$ cat config.mk
export PLATFORM = asap7
export DESIGN_NAME = control_contador_bcd_flat
export DESIGN_NICKNAME = d
export VERILOG_FILES = /design/src/rtl/control_contador_bcd_pkg.sv /design/src/rtl/control_contador_bcd_if.sv /design/src/rtl/control_contador_bcd_sincronizador_flanco.sv /design/src/rtl/control_contador_bcd.sv /design/src/flat_wrapper.sv
export SDC_FILE = /design/constraint.sdc
export NUM_CORES = 1
export LEC_CHECK = 0
export ABC_AREA = 1
export BUFFER_PORTS_ARGS = -buffer_cell BUFx3_ASAP7_75t_R
export CAP_MARGIN = 20
export CORE_MARGIN = 2
export CORE_UTILIZATION = 45
export CORNER = TC
export CTS_BUF_LIST = BUFx4_ASAP7_75t_R BUFx8_ASAP7_75t_R BUFx16f_ASAP7_75t_R
export CTS_CLUSTER_SIZE = 40
export DETAILED_ROUTE_END_ITERATION = 10
export GPL_TIMING_DRIVEN = 1
export PLACE_DENSITY = 0.74
export SYNTH_ARGS = -nofsm -noshare
export SYNTH_HDL_FRONTEND = slang
export SYNTH_HIERARCHICAL = 1
export SYNTH_MINIMUM_KEEP_SIZE = 0
export SYNTH_SLANG_ARGS = --single-unit
$ cat constraint.sdc
# times in ps, capacitances in fF
create_clock -name clk -period 240 [get_ports clk]
set_clock_uncertainty 15 [all_clocks]
set_input_delay 12 -clock clk [delete_from_list [all_inputs] [get_ports clk]]
set_output_delay 12 -clock clk [all_outputs]
set_load 1 [all_outputs]
$ cat src/rtl/control_contador_bcd_pkg.sv
// Shared types for the gated BCD counter sequencer.
// State encoding and gate-timer width helper.
package control_contador_bcd_pkg;

  typedef enum logic [2:0] {
    S_IDLE,
    S_CLEAR,
    S_GATE,
    S_SETTLE,
    S_READ,
    S_DONE
  } state_t;

  function automatic int tmr_width(input int cycles);
    int w;
    w = $clog2(cycles);
    return (w < 1) ? 1 : w;
  endfunction

endpackage

$ cat src/rtl/control_contador_bcd_if.sv
// Controller <-> counter / readout bundle.
// master = sequencer, slave = counter plus readout side.
interface control_contador_bcd_if #(
  parameter int N = 3
);
  localparam int SW = $clog2(N);

  logic          start;
  logic [3:0]    digit;
  logic          cnt_rst;
  logic          cnt_en;
  logic [SW-1:0] cnt_sel;
  logic          busy;
  logic [N*4-1:0] result;
  logic          result_valid;

  modport master (
    input  start,
    input  digit,
    output cnt_rst,
    output cnt_en,
    output cnt_sel,
    output busy,
    output result,
    output result_valid
  );

  modport slave (
    output start,
    output digit,
    input  cnt_rst,
    input  cnt_en,
    input  cnt_sel,
    input  busy,
    input  result,
    input  result_valid
  );

endinterface

$ cat src/rtl/control_contador_bcd_sincronizador_flanco.sv
// Two-flop synchronizer plus rising-edge detector.
// Emits a single-cycle pulse per synchronized 0->1 edge.
module sincronizador_flanco (
  input  logic clk,
  input  logic rst,
  input  logic i_async,
  output logic o_pulse
);

  logic r_meta;
  logic r_sync;
  logic r_prev;

  always_ff @(posedge clk) begin
    if (rst) begin
      r_meta <= 1'b0;
      r_sync <= 1'b0;
      r_prev <= 1'b0;
    end else begin
      r_meta <= i_async;
      r_sync <= r_meta;
      r_prev <= r_sync;
    end
  end

  assign o_pulse = r_sync & ~r_prev;

endmodule

$ cat src/rtl/control_contador_bcd.sv
// Gated event-count sequencer for an N-digit cascaded BCD counter.
// Define CONTROL_BCD_CONTINUOUS_EN for back-to-back measurements.
module control_contador_bcd
  import control_contador_bcd_pkg::*;
#(
  parameter int N           = 3,
  parameter int GATE_CYCLES = 1000
) (
  input  logic clk,
  input  logic rst,
  input  logic evt,
  control_contador_bcd_if.master bus
);

  localparam int SW = $clog2(N);
  localparam int TW = tmr_width(GATE_CYCLES);
  localparam logic [TW-1:0] LAST_T = TW'(GATE_CYCLES - 1);
  localparam logic [SW-1:0] LAST_K = SW'(N - 1);

  state_t         r_state;
  state_t         w_next;
  logic [TW-1:0]  r_tmr;
  logic [SW-1:0]  r_k;
  logic [N*4-1:0] r_shadow;
  logic [N*4-1:0] r_result;
  logic [N*4-1:0] w_shadow_nx;
  logic           w_pulse;
  logic           w_last_k;

  sincronizador_flanco u_sync (
    .clk     (clk),
    .rst     (rst),
    .i_async (evt),
    .o_pulse (w_pulse)
  );

  always_ff @(posedge clk) begin
    if (rst) r_state <= S_IDLE;
    else     r_state <= w_next;
  end

  assign w_last_k = (r_k == LAST_K);

  always_comb begin
    w_next = r_state;
    unique case (r_state)
      S_IDLE:   if (bus.start) w_next = S_CLEAR;
      S_CLEAR:  w_next = S_GATE;
      S_GATE:   if (r_tmr == LAST_T) w_next = S_SETTLE;
      S_SETTLE: w_next = S_READ;
      S_READ:   if (w_last_k) w_next = S_DONE;
`ifdef CONTROL_BCD_CONTINUOUS_EN
      S_DONE:   w_next = bus.start ? S_CLEAR : S_IDLE;
`else
      S_DONE:   w_next = S_IDLE;
`endif
      default:  w_next = S_IDLE;
    endcase
  end

  always_comb begin
    w_shadow_nx = r_shadow;
    for (int i = 0; i < N; i++) begin
      if (r_k == SW'(i)) w_shadow_nx[i*4 +: 4] = bus.digit;
    end
  end

  // result is loaded with the final digit on entry to DONE,
  // so it is already valid during the result_valid pulse
  always_ff @(posedge clk) begin
    if (rst) begin
      r_tmr    <= '0;
      r_k      <= '0;
      r_shadow <= '0;
      r_result <= '0;
    end else begin
      if (r_state == S_CLEAR)     r_tmr <= '0;
      else if (r_state == S_GATE) r_tmr <= r_tmr + 1'b1;

      if (r_state == S_READ && !w_last_k) r_k <= r_k + 1'b1;
      else                                r_k <= '0;

      if (r_state == S_CLEAR)     r_shadow <= '0;
      else if (r_state == S_READ) r_shadow <= w_shadow_nx;

      if (r_state == S_READ && w_last_k) r_result <= w_shadow_nx;
    end
  end

  always_comb begin
    bus.busy         = (r_state != S_IDLE);
    bus.cnt_rst      = rst | (r_state == S_CLEAR);
    bus.cnt_en       = ~rst & (r_state == S_GATE) & w_pulse;
    bus.cnt_sel      = (r_state == S_READ) ? r_k : '0;
    bus.result_valid = ~rst & (r_state == S_DONE);
    bus.result       = r_result;
  end

endmodule

$ cat src/flat_wrapper.sv
// flat-port wrapper written by rule: the top's interface ports become plain ports
module control_contador_bcd_flat import control_contador_bcd_pkg::*;
#(
  parameter int N           = 3,
  parameter int GATE_CYCLES = 1000
)
  (clk, rst, evt, bus_start, bus_digit, bus_cnt_rst, bus_cnt_en, bus_cnt_sel, bus_busy, bus_result, bus_result_valid);
  control_contador_bcd_if #(.N(N)) bus_i ();
  input  logic clk;
  input  logic rst;
  input  logic evt;
  input wire logic [$bits(bus_i.start)-1:0] bus_start;
  input wire logic [$bits(bus_i.digit)-1:0] bus_digit;
  output wire logic [$bits(bus_i.cnt_rst)-1:0] bus_cnt_rst;
  output wire logic [$bits(bus_i.cnt_en)-1:0] bus_cnt_en;
  output wire logic [$bits(bus_i.cnt_sel)-1:0] bus_cnt_sel;
  output wire logic [$bits(bus_i.busy)-1:0] bus_busy;
  output wire logic [$bits(bus_i.result)-1:0] bus_result;
  output wire logic [$bits(bus_i.result_valid)-1:0] bus_result_valid;
  assign bus_i.start = bus_start;
  assign bus_i.digit = bus_digit;
  assign bus_cnt_rst = bus_i.cnt_rst;
  assign bus_cnt_en = bus_i.cnt_en;
  assign bus_cnt_sel = bus_i.cnt_sel;
  assign bus_busy = bus_i.busy;
  assign bus_result = bus_i.result;
  assign bus_result_valid = bus_i.result_valid;
  control_contador_bcd #(.N(N), .GATE_CYCLES(GATE_CYCLES)) u_core (.clk(clk), .rst(rst), .evt(evt), .bus(bus_i));
endmodule
Word-level counts from Yosys, hierarchy flattened

Cells that the tools add are included.

Eq/ne operators: 11
Reductions and logical operators: 9
Add/sub/neg operators: 2
Bitwise operators: 8
Mux-type cells: 8

Operators with widths:

| kind                    | count |
|---|---|
| $pmux W3 S5             | 1 |
| $mux W4                 | 3 |
| $add A10 B1 Y10 const B | 1 |
| $eq A10 B10 Y1 const B  | 1 |
| $mux W3                 | 3 |
| $eq A3 B2 Y1 const B    | 2 |
| $eq A3 B3 Y1 const B    | 2 |
| $and A1 B1 Y1           | 4 |
| $ne A2 B1 Y1 const B    | 2 |
| $reduce_or A2 Y1        | 2 |
| $eq A3 B1 Y1 const B    | 1 |
| $logic_not A3 Y1        | 1 |
| $not A1 Y1              | 3 |
| $reduce_and A3 Y1       | 1 |
| $reduce_bool A3 Y1      | 1 |
| $add A2 B1 Y2 const B   | 1 |
| $eq A2 B1 Y1 const B    | 1 |
| $eq A2 B2 Y1 const B    | 1 |
| $logic_and A1 B1 Y1     | 2 |
| $logic_not A2 Y1        | 1 |
| $mux W2                 | 1 |
| $ne A2 B2 Y1 const B    | 1 |
| $logic_not A1 Y1        | 1 |
| $or A1 B1 Y1            | 1 |

Word-level logic and storage cells: 46
Register bits after elaboration: 42

Depth between registers and ports, before layout

Gate-level depths: netlist of the first run.

Depth after elaboration: 5
Depth in mapped cells: 8

Modules after synthesis

The synthesis of the first run kept the hierarchy.

Modules (own cells, without submodules):

| module               | sequential area each (µm²) | cells each | area each (µm²) | instances |
|---|---|---|---|---|
| control_contador_bcd | 10.206                     | 199        | 25.777          | 1 |
| sincronizador_flanco | 0.875                      | 9          | 1.312           | 1 |

Worst setup path after synthesis of the first run

No wires, ideal clock.

Path kind: reg-to-reg
From: reg u_core.r_state[1]
To: reg u_core.r_result[0] (netlist: u_core/bus.result[0])
Arrival time: 225.9 ps
Path slack: -21.6 ps
Library setup time: 20.7 ps
Cell stages (with the launch flop): 9
Path buffers: 1
Cells stage by stage: DFFHQNx1 NAND2x2 NOR2x2 INVx6 NOR2x2 INVx5 BUFx12f OAI21x1 AOI21x1

Word-level cells in the longest chain between the ends: 2

RTL lines:

| item                   | line                       | source |
|---|---|---|
| start, declared        | control_contador_bcd.sv:20 | `state_t r_state;` |
| start signal, assigned | control_contador_bcd.sv:39 | `else r_state <= w_next;` |
| $eq A3 B3 Y1           | control_contador_bcd.sv:86 | `if (r_state == S_READ && w_last_k) r_result <= w_shadow_nx;` |
| $logic_and A1 B1 Y1    | control_contador_bcd.sv:86 |  |
| end signal, assigned   | control_contador_bcd.sv:86 |  |
| end, declared          | control_contador_bcd.sv:25 | `logic [N*4-1:0] r_result;` |

Every way passes these cells.
A chain may end at the register's enable or synchronous reset.

Worst setup path after layout of the first run

From: reg u_core.r_state[2]
To: out bus_cnt_sel[0]

Word-level cells in the longest chain between the ends: 2

RTL lines:

| item          | line                       | source |
|---|---|---|
| $eq A3 B3 Y1  | control_contador_bcd.sv:94 | `bus.cnt_sel = (r_state == S_READ) ? r_k : '0;` |
| $mux W2       | control_contador_bcd.sv:94 |  |
| end, declared | flat_wrapper.sv:16         | `output wire logic [$bits(bus_i.cnt_sel)-1:0] bus_cnt_sel;` |

Every way passes these cells.

==> impl_metrics.env, run 1 <==
export IMPL_postSynthCellCount=208
export IMPL_worst_setup_path_start_kind="flip-flop"
export IMPL_drt_m2_wl_um=187
export IMPL_cp_num_buf_inv=3
export IMPL_crit_path_frequent_cell="BUFx6f"
export IMPL_timing_final_ws_setup_ps=-18.5
export IMPL_cts_root_buf="BUFx4"
export IMPL_wire_per_inst_um=1.45
export IMPL_grt_overflow=0
export IMPL_cts_made_buffers=5
export IMPL_final_nets=291
export IMPL_drtPass1Iterations=2
export IMPL_ant_nets=0
export IMPL_tightest_slew_ps=76.1
export IMPL_vias=1929
export IMPL_vias_per_cell=5.67
export IMPL_p_seq_share_pct=45.0
export IMPL_worstPathCellList="BUFx3 > NOR2x2 > BUFx6f > AND2x4 > BUFx6f"
export IMPL_slowest_delay_ps=79
export IMPL_core_region_area_sq_um=58.0
export IMPL_wl_um=494
export IMPL_clock_latency_ps=56
export IMPL_worstPathMaxFanout=5
export IMPL_fmax_ghz=3.87
export IMPL_switching_share_pct=29.9
export IMPL_grt_pass1_vias=1831
export IMPL_cellPowerDensity_mw_per_mm2=12600
export IMPL_final_area_sq_um=36.9
export IMPL_cts_sinks=38
export IMPL_h_tree_depth=2
export IMPL_ys_seq_area_share_pct=40.9
export IMPL_post_route_util_pct=63.7
export IMPL_synth_cell_types=25
export IMPL_cp_end_kind="output pin"
export IMPL_route_m4_wl_um=50
export IMPL_yosysWarnings=34
export IMPL_synth_avg_cell_area_sq_um=0.130
export IMPL_cts_tree="built"
export IMPL_clockPowerShare_pct=25.7
export IMPL_drt_iter0_drc=28
export IMPL_io_buffers=25
export IMPL_crit_family="flip-flops"
export IMPL_grt_first_pass_wirelength_um=803
export IMPL_pre_cts_slack_ps=8.52
export IMPL_synthesis_area_sq_um=27.1
export IMPL_relSlewSlack_pct=76.2
export IMPL_final_hold_viol_count=0
export IMPL_place_inst=298
export IMPL_cp_required_ps=213
export IMPL_period_needed_ps=259
export IMPL_place_gp_congestion=0.557
export IMPL_rsz0062_at_grt="true"
export IMPL_initial_core_util_pct=46.7
export IMPL_layout_drive_gt1_share_pct=43.3
export IMPL_fillerInstances=273
export IMPL_p_switching_mw=0.139
export IMPL_core_rowCount=28
export IMPL_die_area_sq_um=138
export IMPL_p_leak_nw=39.1
export IMPL_ys_seq_elements=38
export IMPL_worstSetupPathType="reg2out"
export IMPL_area_growth_pct=36.4
export IMPL_internal_power_mw=0.325
export IMPL_tns_ps=-228
export IMPL_p_comb_share_pct=29.3
export IMPL_arrival_ps=232
export IMPL_drv_cap=0
export IMPL_place_area_sq_um=31.7
export IMPL_track_usage_pct=4.42
export IMPL_dieHeight_um=11.8
export IMPL_irDropWorstVdd_mv=3.08
export IMPL_die_w_um=11.8
export IMPL_clk_pin_slew_ps=24
export IMPL_slowest_stage="DFFHQNx2"
export IMPL_finalSetupViolCount=18
export IMPL_outcome="finished, violations left"
export IMPL_diodes=0
export IMPL_hpwl_um=344
export IMPL_hold_class="in2reg"
export IMPL_drv_slew=0
export IMPL_violations="setup timing"
export IMPL_drc=0
export IMPL_synth_nets=216
export IMPL_layout_worst_path_cycle_share_pct=108
export IMPL_grt_start_max_net_pins=18
export IMPL_clock_path_buffers=2
export IMPL_io_pins=26
export IMPL_final_cells=340
export IMPL_dr_wl_m3_um=247
## per-stage QoR
stage / hold WS [ps] / power [mW]
6_report: 2.37 / 0.464
4_1_cts: 2.60 / 0.450
3_3_place_gp: 16.2 / 0.318
3_5_place_dp: 16.9 / 0.318
5_1_grt: 1.98 / 0.479
2_1_floorplan: -7.50 / 0.285
## flip-flops by register name (all words and copies together) (netlist names)
name                  flops
u_core/u_sync/r_prev      1
u_core/u_sync/r_sync      1
u_core/r_k                2
u_core/bus.result        12
u_core/r_tmr             10
u_core/r_state            3
u_core/r_shadow           8
u_core/u_sync/r_meta      1
## repair_timing
item                       CTS  global route
cloned                       0             2
setup buffers                6             8
hold endpoints to repair    24             0
resized for setup           13            23
setup endpoints to repair    6            25
hold buffers                18             0
pin swaps                    4             6
## final timing paths
check	from	endpoint	slack, ps	cells past startpoint
max	u_core/r_state[2]	bus_cnt_sel[0]	-19	5
max reg2reg	u_core/r_state[2]	u_core/bus.result[8]	-17	8
min reg2reg	u_core/u_sync/r_meta	u_core/u_sync/r_sync	36	1
min	bus_digit[1]	u_core/bus.result[1]	2	6
## worst reg2reg max path, stage delays in order (launching register included)
cell and delay, ps:
DFFHQNx2 79, BUFx3 30, NOR2x2 13, BUFx6f 20, INVx6 9, NOR2x2 22
INVx6 19, BUFx3 25, AOI211x1 15
## kinds of logic (layout without fill, tap and decap cells)
family | count (synthesis) | after routing | share of synthesized area [%]
flip-flops | 38 | 38 | 40.9
buffers and inverters | 43 | 119 | 9.96
AND/OR/NAND/NOR | 72 | 72 | 25.4
AO/OA/AOI/OAI | 55 | 55 | 23.7
## metal layers
metal  vias to the layer above  track usage, %  share of wire, %
M1                         815               -                 -
M2                        1021            9.21                38
M3                          79            8.45                50
M4                          14            2.88                10
M5                           0            1.07               1.8
M6                           0               0                 0
M7                           -               0                 0
## cell type report
type                       instances  area (sq um)  share of cell area, %
inverter                          36          1.76                   4.78
timing repair buffer              74          7.32                   19.8
clock buffer                       6         0.685                   1.85
multi-input combinational        127          14.2                   38.4
tap                               56          1.63                   4.42
sequential                        38          11.1                   30.1
timing repair inverter             1        0.0875                  0.237
clock inverter                     2         0.146                  0.395
## synth_stat cells
master	n	area share, %
NOR2x1	15	4.8
OR3x1	2	0.65
OA21x2	10	3.8
BUFx12f	2	1.9
NAND2x1	27	8.7
NOR3x1	3	1.8
INVx3	1	0.27
OAI21x1	16	6.9
AND3x1	9	2.9
OA211x2	4	1.7
AOI211x1	4	2.6
NAND2x2	1	0.54
BUFx2	4	1.1
NOR2x2	2	1.1
INVx1	33	5.3
INVx6	1	0.43
INVx5	1	0.38
AO22x1	1	0.48
AOI21x1	17	7.3
AND4x1	3	1.1
BUFx6f	1	0.54
AND2x2	8	2.6
AO21x1	3	0.97
DFFHQNx1	38	41
NAND3x1	2	1.2
## power by group through the flow
stage | sequential, mW | combinational [mW] | clock [mW]
final | 0.209 | 0.136 | 0.119
after global routing | 0.210 | 0.142 | 0.128
after CTS | 0.209 | 0.121 | 0.120
after detailed placement | 0.217 | 0.101 | 0
after global placement | 0.217 | 0.101 | 0
after floorplan | 0.219 | 0.0662 | 0
## cell usage in the layout, fill, tap and decap left out
cell	netlist	layout
AND2x2	8	3
AND2x4	0	5
AND3x1	9	9
AND4x1	3	3
AO21x1	3	3
AO22x1	1	1
AOI211x1	4	4
AOI21x1	17	17
BUFx12f	2	2
BUFx2	4	18
BUFx3	0	41
BUFx4	0	5
BUFx6f	1	13
BUFx8	0	1
DFFHQNx1	38	36
DFFHQNx2	0	2
INVx1	33	32
INVx2	0	1
INVx3	1	3
INVx4	0	1
INVx6	1	2
NAND2x1	27	21
NAND2x2	1	7
NAND3x1	2	1
NAND3x2	0	1
NOR2x1	15	13
NOR2x2	2	4
NOR3x1	3	3
OA211x2	4	4
OA21x2	10	10
OAI21x1	16	16
OR3x1	2	2
(Power assumes the default switching activity.)
==> run 2, diff against run 1 <==
--- a/config.mk
+++ b/config.mk
@@ -11,11 +11,10 @@
 export CORE_MARGIN = 2
 export CORE_UTILIZATION = 45
 export CORNER = TC
-export CTS_BUF_LIST = BUFx4_ASAP7_75t_R BUFx8_ASAP7_75t_R BUFx16f_ASAP7_75t_R
 export CTS_CLUSTER_SIZE = 40
 export DETAILED_ROUTE_END_ITERATION = 10
 export GPL_TIMING_DRIVEN = 1
-export PLACE_DENSITY = 0.74
+export PLACE_DENSITY = 0.71
 export SYNTH_ARGS = -nofsm -noshare
 export SYNTH_HDL_FRONTEND = slang
 export SYNTH_HIERARCHICAL = 1
==> constraint.sdc (replaced) <==
# times in ps, capacitances in fF
create_clock -name clk -period 250 [get_ports clk]
set_clock_uncertainty 15 [all_clocks]
set_input_delay 12.5 -clock clk [delete_from_list [all_inputs] [get_ports clk]]
set_output_delay 12.5 -clock clk [all_outputs]
set_load 1 [all_outputs]
==> run 2 against run 1 <==
Against the previous run:
- the flow still finishes with violations (setup timing)
- hold slack worse by 1.4 ps
- critical path depth stayed put
- sequential share of layout area is 1.5 points higher
- clock power is 10% lower
- wire length is 2.2% lower
- total power is 10% lower
- critical endpoint unchanged
- largest power group unchanged
==> impl_metrics.env, run 2 (same netlist as run 1, synthesis figures left out) <==
export IMPL_outcome="finished, violations left"
export IMPL_violations="setup timing"
export IMPL_hold_class="in2reg"
export IMPL_clk_pin_slew_ps=37
export IMPL_initial_core_util_pct=46.7
export IMPL_tightest_slew_ps=77.8
export IMPL_h_tree_depth=2
export IMPL_relSlewSlack_pct=75.7
export IMPL_seq_area_sq_um=11.1
export IMPL_vias=1870
export IMPL_die_w_um=11.8
export IMPL_layout_drive_gt1_share_pct=41.7
export IMPL_worstPathMaxFanout=5
export IMPL_arrival_ps=226
export IMPL_clock_path_buffers=2
export IMPL_track_usage_pct=4.38
export IMPL_p_leak_nw=34.3
export IMPL_layout_worst_path_cycle_share_pct=101
export IMPL_fmax_ghz=3.94
export IMPL_cts_sinks=38
export IMPL_p_total_mw=0.418
export IMPL_drtPass1Iterations=2
export IMPL_grt_start_max_net_pins=20
export IMPL_fillerInstances=313
export IMPL_p_comb_share_pct=26.5
export IMPL_cellPowerDensity_mw_per_mm2=11900
export IMPL_dieHeight_um=11.8
export IMPL_core_region_area_sq_um=58.0
export IMPL_worstSetupPathType="reg2out"
export IMPL_layout_common_cells="BUFx3 (44), DFFHQNx1 (36), INVx1 (31), BUFx2 (25), NAND2x1 (24)"
export IMPL_area_growth_pct=29.8
export IMPL_grt_pass1_vias=1804
export IMPL_wire_per_inst_um=1.45
export IMPL_p_switching_mw=0.126
export IMPL_rsz0062_at_grt="true"
export IMPL_period_needed_ps=254
export IMPL_final_area_sq_um=35.2
export IMPL_cp_required_ps=223
export IMPL_place_area_sq_um=31.2
export IMPL_p_seq_share_pct=47.9
export IMPL_final_nets=285
export IMPL_ant_nets=0
export IMPL_vias_per_cell=5.60
export IMPL_drv_slew=0
export IMPL_place_gp_congestion=0.536
export IMPL_die_area_sq_um=138
export IMPL_pre_cts_slack_ps=2.60
export IMPL_final_hold_viol_count=0
export IMPL_cts_root_buf="BUFx2"
export IMPL_switching_share_pct=30.1
export IMPL_io_buffers=25
export IMPL_worst_setup_path_start_kind="flip-flop"
export IMPL_timing_final_ws_setup_ps=-3.70
export IMPL_hpwl_um=353
export IMPL_grt_overflow=0
export IMPL_multi_input_area_sq_um=13.9
export IMPL_cts_tree="built"
export IMPL_diodes=0
export IMPL_core_rowCount=28
export IMPL_drt_iter0_drc=26
export IMPL_cts_made_buffers=5
export IMPL_wl_um=483
export IMPL_irDropWorstVdd_mv=2.98
export IMPL_finalSetupViolCount=5
export IMPL_drv_cap=0
export IMPL_hold_ws_ps=0.981
export IMPL_clockPowerShare_pct=25.6
export IMPL_clock_latency_ps=53
export IMPL_grt_first_pass_wirelength_um=791
export IMPL_final_common_cell="BUFx3"
export IMPL_largest_reg_flops=12
export IMPL_io_pins=26
export IMPL_internal_power_mw=0.292
export IMPL_drc=0
export IMPL_cp_end_kind="output pin"
[run 2: stage by stage]
stage                     utilization (%)  setup TNS [ps]  instances
after floorplan                         -           -43.1        208
after global placement               53.8               0        295
after detailed placement             53.8               0        295
after CTS                            58.3           -15.2        325
after global routing                 60.7            -112        334
final                                60.7           -10.3        334
[run 2: worst paths after layout]
check	from	to	cells past startpoint	slack, ps
setup reg to reg	u_core/r_state[2]	u_core/bus.result[0]	7	-0.4
hold / removal	bus_digit[3]	u_core/bus.result[3]	6	1
setup / recovery	u_core/r_state[0]	bus_cnt_sel[0]	5	-4
hold reg to reg	u_core/u_sync/r_meta	u_core/u_sync/r_sync	1	35
[run 2: power by group through the flow]
stage	combinational (mW)	clock [mW]	sequential, mW
after floorplan	0.0627	0	0.210
after global placement	0.0910	0	0.208
after detailed placement	0.0914	0	0.209
after CTS	0.106	0.108	0.200
after global routing	0.117	0.112	0.201
final	0.111	0.107	0.200
[run 2: what timing repair did]
action / CTS / global route
endpoints found under the setup margin: 6 / 21
hold endpoints to repair: 24 / 1
pin swaps: 2 / 3
resized for setup: 7 / 8
gates cloned: 0 / 1
hold buffers: 18 / 1
setup buffers: 5 / 7
[run 2: worst max-delay path, stage by stage, from the launching register on]
cell and delay [ps]:
DFFHQNx1 67, BUFx3 28, NAND2x2 13, NOR2x2 22, AND2x2 25, BUFx3 17
[run 2: layout make-up]
type | count | share of cell area (%)
inverters | 36 | 5.06
clock buffers | 8 | 2.16
repair buffers | 68 | 16.9
flip-flops and latches | 38 | 31.6
multi-input cells | 127 | 39.4
repair inverters | 1 | 0.249
well taps | 56 | 4.64
[run 2: routing by layer]
metal / routed length, um / share of wire [%] / track usage [%]
M2: 182 / 38 / 8.97
M3: 244 / 51 / 8.63
M4: 40 / 8.3 / 2.41
M5: 16 / 3.3 / 1.34
M6: 0 / 0 / 0
M7: 0 / 0 / 0
==> run 3, diff against run 2 <==
--- a/config.mk
+++ b/config.mk
@@ -11,6 +11,7 @@
 export CORE_MARGIN = 2
 export CORE_UTILIZATION = 45
 export CORNER = TC
+export CTS_BUF_LIST = BUFx8_ASAP7_75t_R
 export CTS_CLUSTER_SIZE = 40
 export DETAILED_ROUTE_END_ITERATION = 10
 export GPL_TIMING_DRIVEN = 1
==> run 3 against run 2 <==
Against the previous run:
- the run now ends clean
- via count is 2.5% lower
- sequential power hardly changed
- maximum frequency is 3.9% higher
- worst setup slack better by 9.6 ps
- clock power is 35% higher
- global-route usage hardly changed
- critical path depth is 1 lower
- critical path type unchanged
- critical endpoint is now bus_result_valid
- largest power group unchanged
==> impl_metrics.env, run 3 (same netlist as run 1, synthesis figures left out) <==
export IMPL_outcome="completed"
export IMPL_wl_um=471
export IMPL_tightest_slew_ps=75.6
export IMPL_p_switching_mw=0.126
export IMPL_p_comb_share_pct=23.5
export IMPL_cts_root_buf="BUFx8"
export IMPL_ant_nets=0
export IMPL_internal_power_mw=0.327
export IMPL_place_area_sq_um=31.2
export IMPL_final_common_cell="BUFx3"
export IMPL_arrival_ps=217
export IMPL_p_seq_share_pct=44.7
export IMPL_grt_pass1_vias=1809
export IMPL_highest_layer="M5"
export IMPL_route_m4_wl_um=44
export IMPL_clk_pin_slew_ps=15
export IMPL_finalSetupViolCount=0
export IMPL_cts_made_buffers=5
export IMPL_relSlewSlack_pct=76.4
export IMPL_worstPathMaxFanout=5
export IMPL_cellPowerDensity_mw_per_mm2=13200
export IMPL_final_nets=273
export IMPL_io_buffers=25
export IMPL_period_needed_ps=244
export IMPL_rsz0062_at_grt="true"
export IMPL_area_growth_pct=26.3
export IMPL_worst_setup_path_start_kind="flip-flop"
export IMPL_p_leak_nw=32.5
export IMPL_io_pins=26
export IMPL_largest_reg_flops=12
export IMPL_grt_first_pass_wirelength_um=792
export IMPL_layout_worst_path_cycle_share_pct=97.6
export IMPL_drt_iter0_drc=36
export IMPL_post_route_util_pct=59.0
export IMPL_final_cells=322
export IMPL_diodes=0
export IMPL_vias=1823
export IMPL_cp_end_kind="output pin"
export IMPL_hold_ws_ps=5.95
export IMPL_r2r_start="u_core/r_state[0]"
export IMPL_core_rowCount=28
export IMPL_initial_core_util_pct=46.7
export IMPL_die_area_sq_um=138
export IMPL_h_tree_depth=2
export IMPL_grt_overflow=0
export IMPL_vias_per_cell=5.66
export IMPL_fmax_ghz=4.10
export IMPL_hold_class="in2reg"
export IMPL_switching_share_pct=27.8
export IMPL_min_delay_start="bus_digit[0]"
export IMPL_hpwl_um=353
export IMPL_wire_per_inst_um=1.46
export IMPL_die_w_um=11.8
export IMPL_drtPass1Iterations=2
export IMPL_clockPowerShare_pct=31.8
export IMPL_p_total_mw=0.452
export IMPL_final_hold_viol_count=0
export IMPL_reg2reg_slack_ps=6
export IMPL_grt_start_max_net_pins=20
export IMPL_cts_sinks=38
export IMPL_cts_tree="built"
export IMPL_tns_ps=0
export IMPL_timing_final_ws_setup_ps=5.91
export IMPL_layout_drive_gt1_share_pct=37.6
export IMPL_place_inst=295
export IMPL_pre_cts_slack_ps=2.60
export IMPL_irDropWorstVdd_mv=3.29
export IMPL_drv_cap=0
export IMPL_drc=0
export IMPL_drt_m2_wl_um=178
export IMPL_dr_wl_m3_um=231
export IMPL_layout_common_cells="BUFx3 (41), DFFHQNx1 (36), INVx1 (33), NAND2x1 (25), AOI21x1 (17)"
export IMPL_crit_start="u_core/r_state[2]"
export IMPL_dieHeight_um=11.8
export IMPL_worstSetupPathType="reg2out"
export IMPL_clock_latency_ps=48
export IMPL_drv_slew=0
export IMPL_core_region_area_sq_um=58.0
export IMPL_track_usage_pct=4.42
export IMPL_final_area_sq_um=34.2
export IMPL_cp_required_ps=223
export IMPL_place_gp_congestion=0.536
export IMPL_clock_path_buffers=2
[run 3: cell type report]
| cell class | instances | area (sq um) |
|---|---|---|
| fill | 325 | 23.8 |
| timing repair buffer | 56 | 4.80 |
| sequential | 38 | 11.1 |
| multi-input combinational | 127 | 13.7 |
| inverter | 36 | 1.76 |
| clock inverter | 2 | 0.102 |
| tap | 56 | 1.63 |
| clock buffer | 6 | 1.05 |
| timing repair inverter | 1 | 0.0875 |
[run 3: timing repair]
action                     CTS  global route
pin swaps                    5             0
hold endpoints to repair    17             0
hold buffers                13             0
gates cloned                 0             1
resized for setup            4             4
setup endpoints to repair    5            17
setup buffers                3             3
[run 3: power by group through the flow]
stage               Sequential [mW]  Clock [mW]  Combinational, mW
global route                  0.202       0.152              0.112
CTS                           0.202       0.146              0.105
finish                        0.202       0.144              0.106
global placement              0.208           0             0.0910
detailed placement            0.209           0             0.0914
floorplan                     0.210           0             0.0627
[run 3: path summary, 6_finish.rpt]
kind | endpoint | cells past startpoint
worst min register to register | u_core/u_sync/r_sync | 1
worst max-delay path | bus_result_valid | 4
worst min-delay path | u_core/bus.result[8] | 5
worst max register to register | u_core/bus.result[3] | 8
[run 3: worst max-delay path: stages (launching register included)]
cell and delay, ps:
DFFHQNx2 80, INVx2 17, BUFx3 23, AND4x1 30, BUFx3 19
[run 3: metal layers]
| metal | up-vias | global-route usage (%) |
|---|---|---|
| M1 | 779 | - |
| M2 | 957 | 8.89 |
| M3 | 66 | 8.72 |
| M4 | 21 | 2.47 |
| M5 | 0 | 1.49 |
| M6 | 0 | 0 |
| M7 | - | 0 |
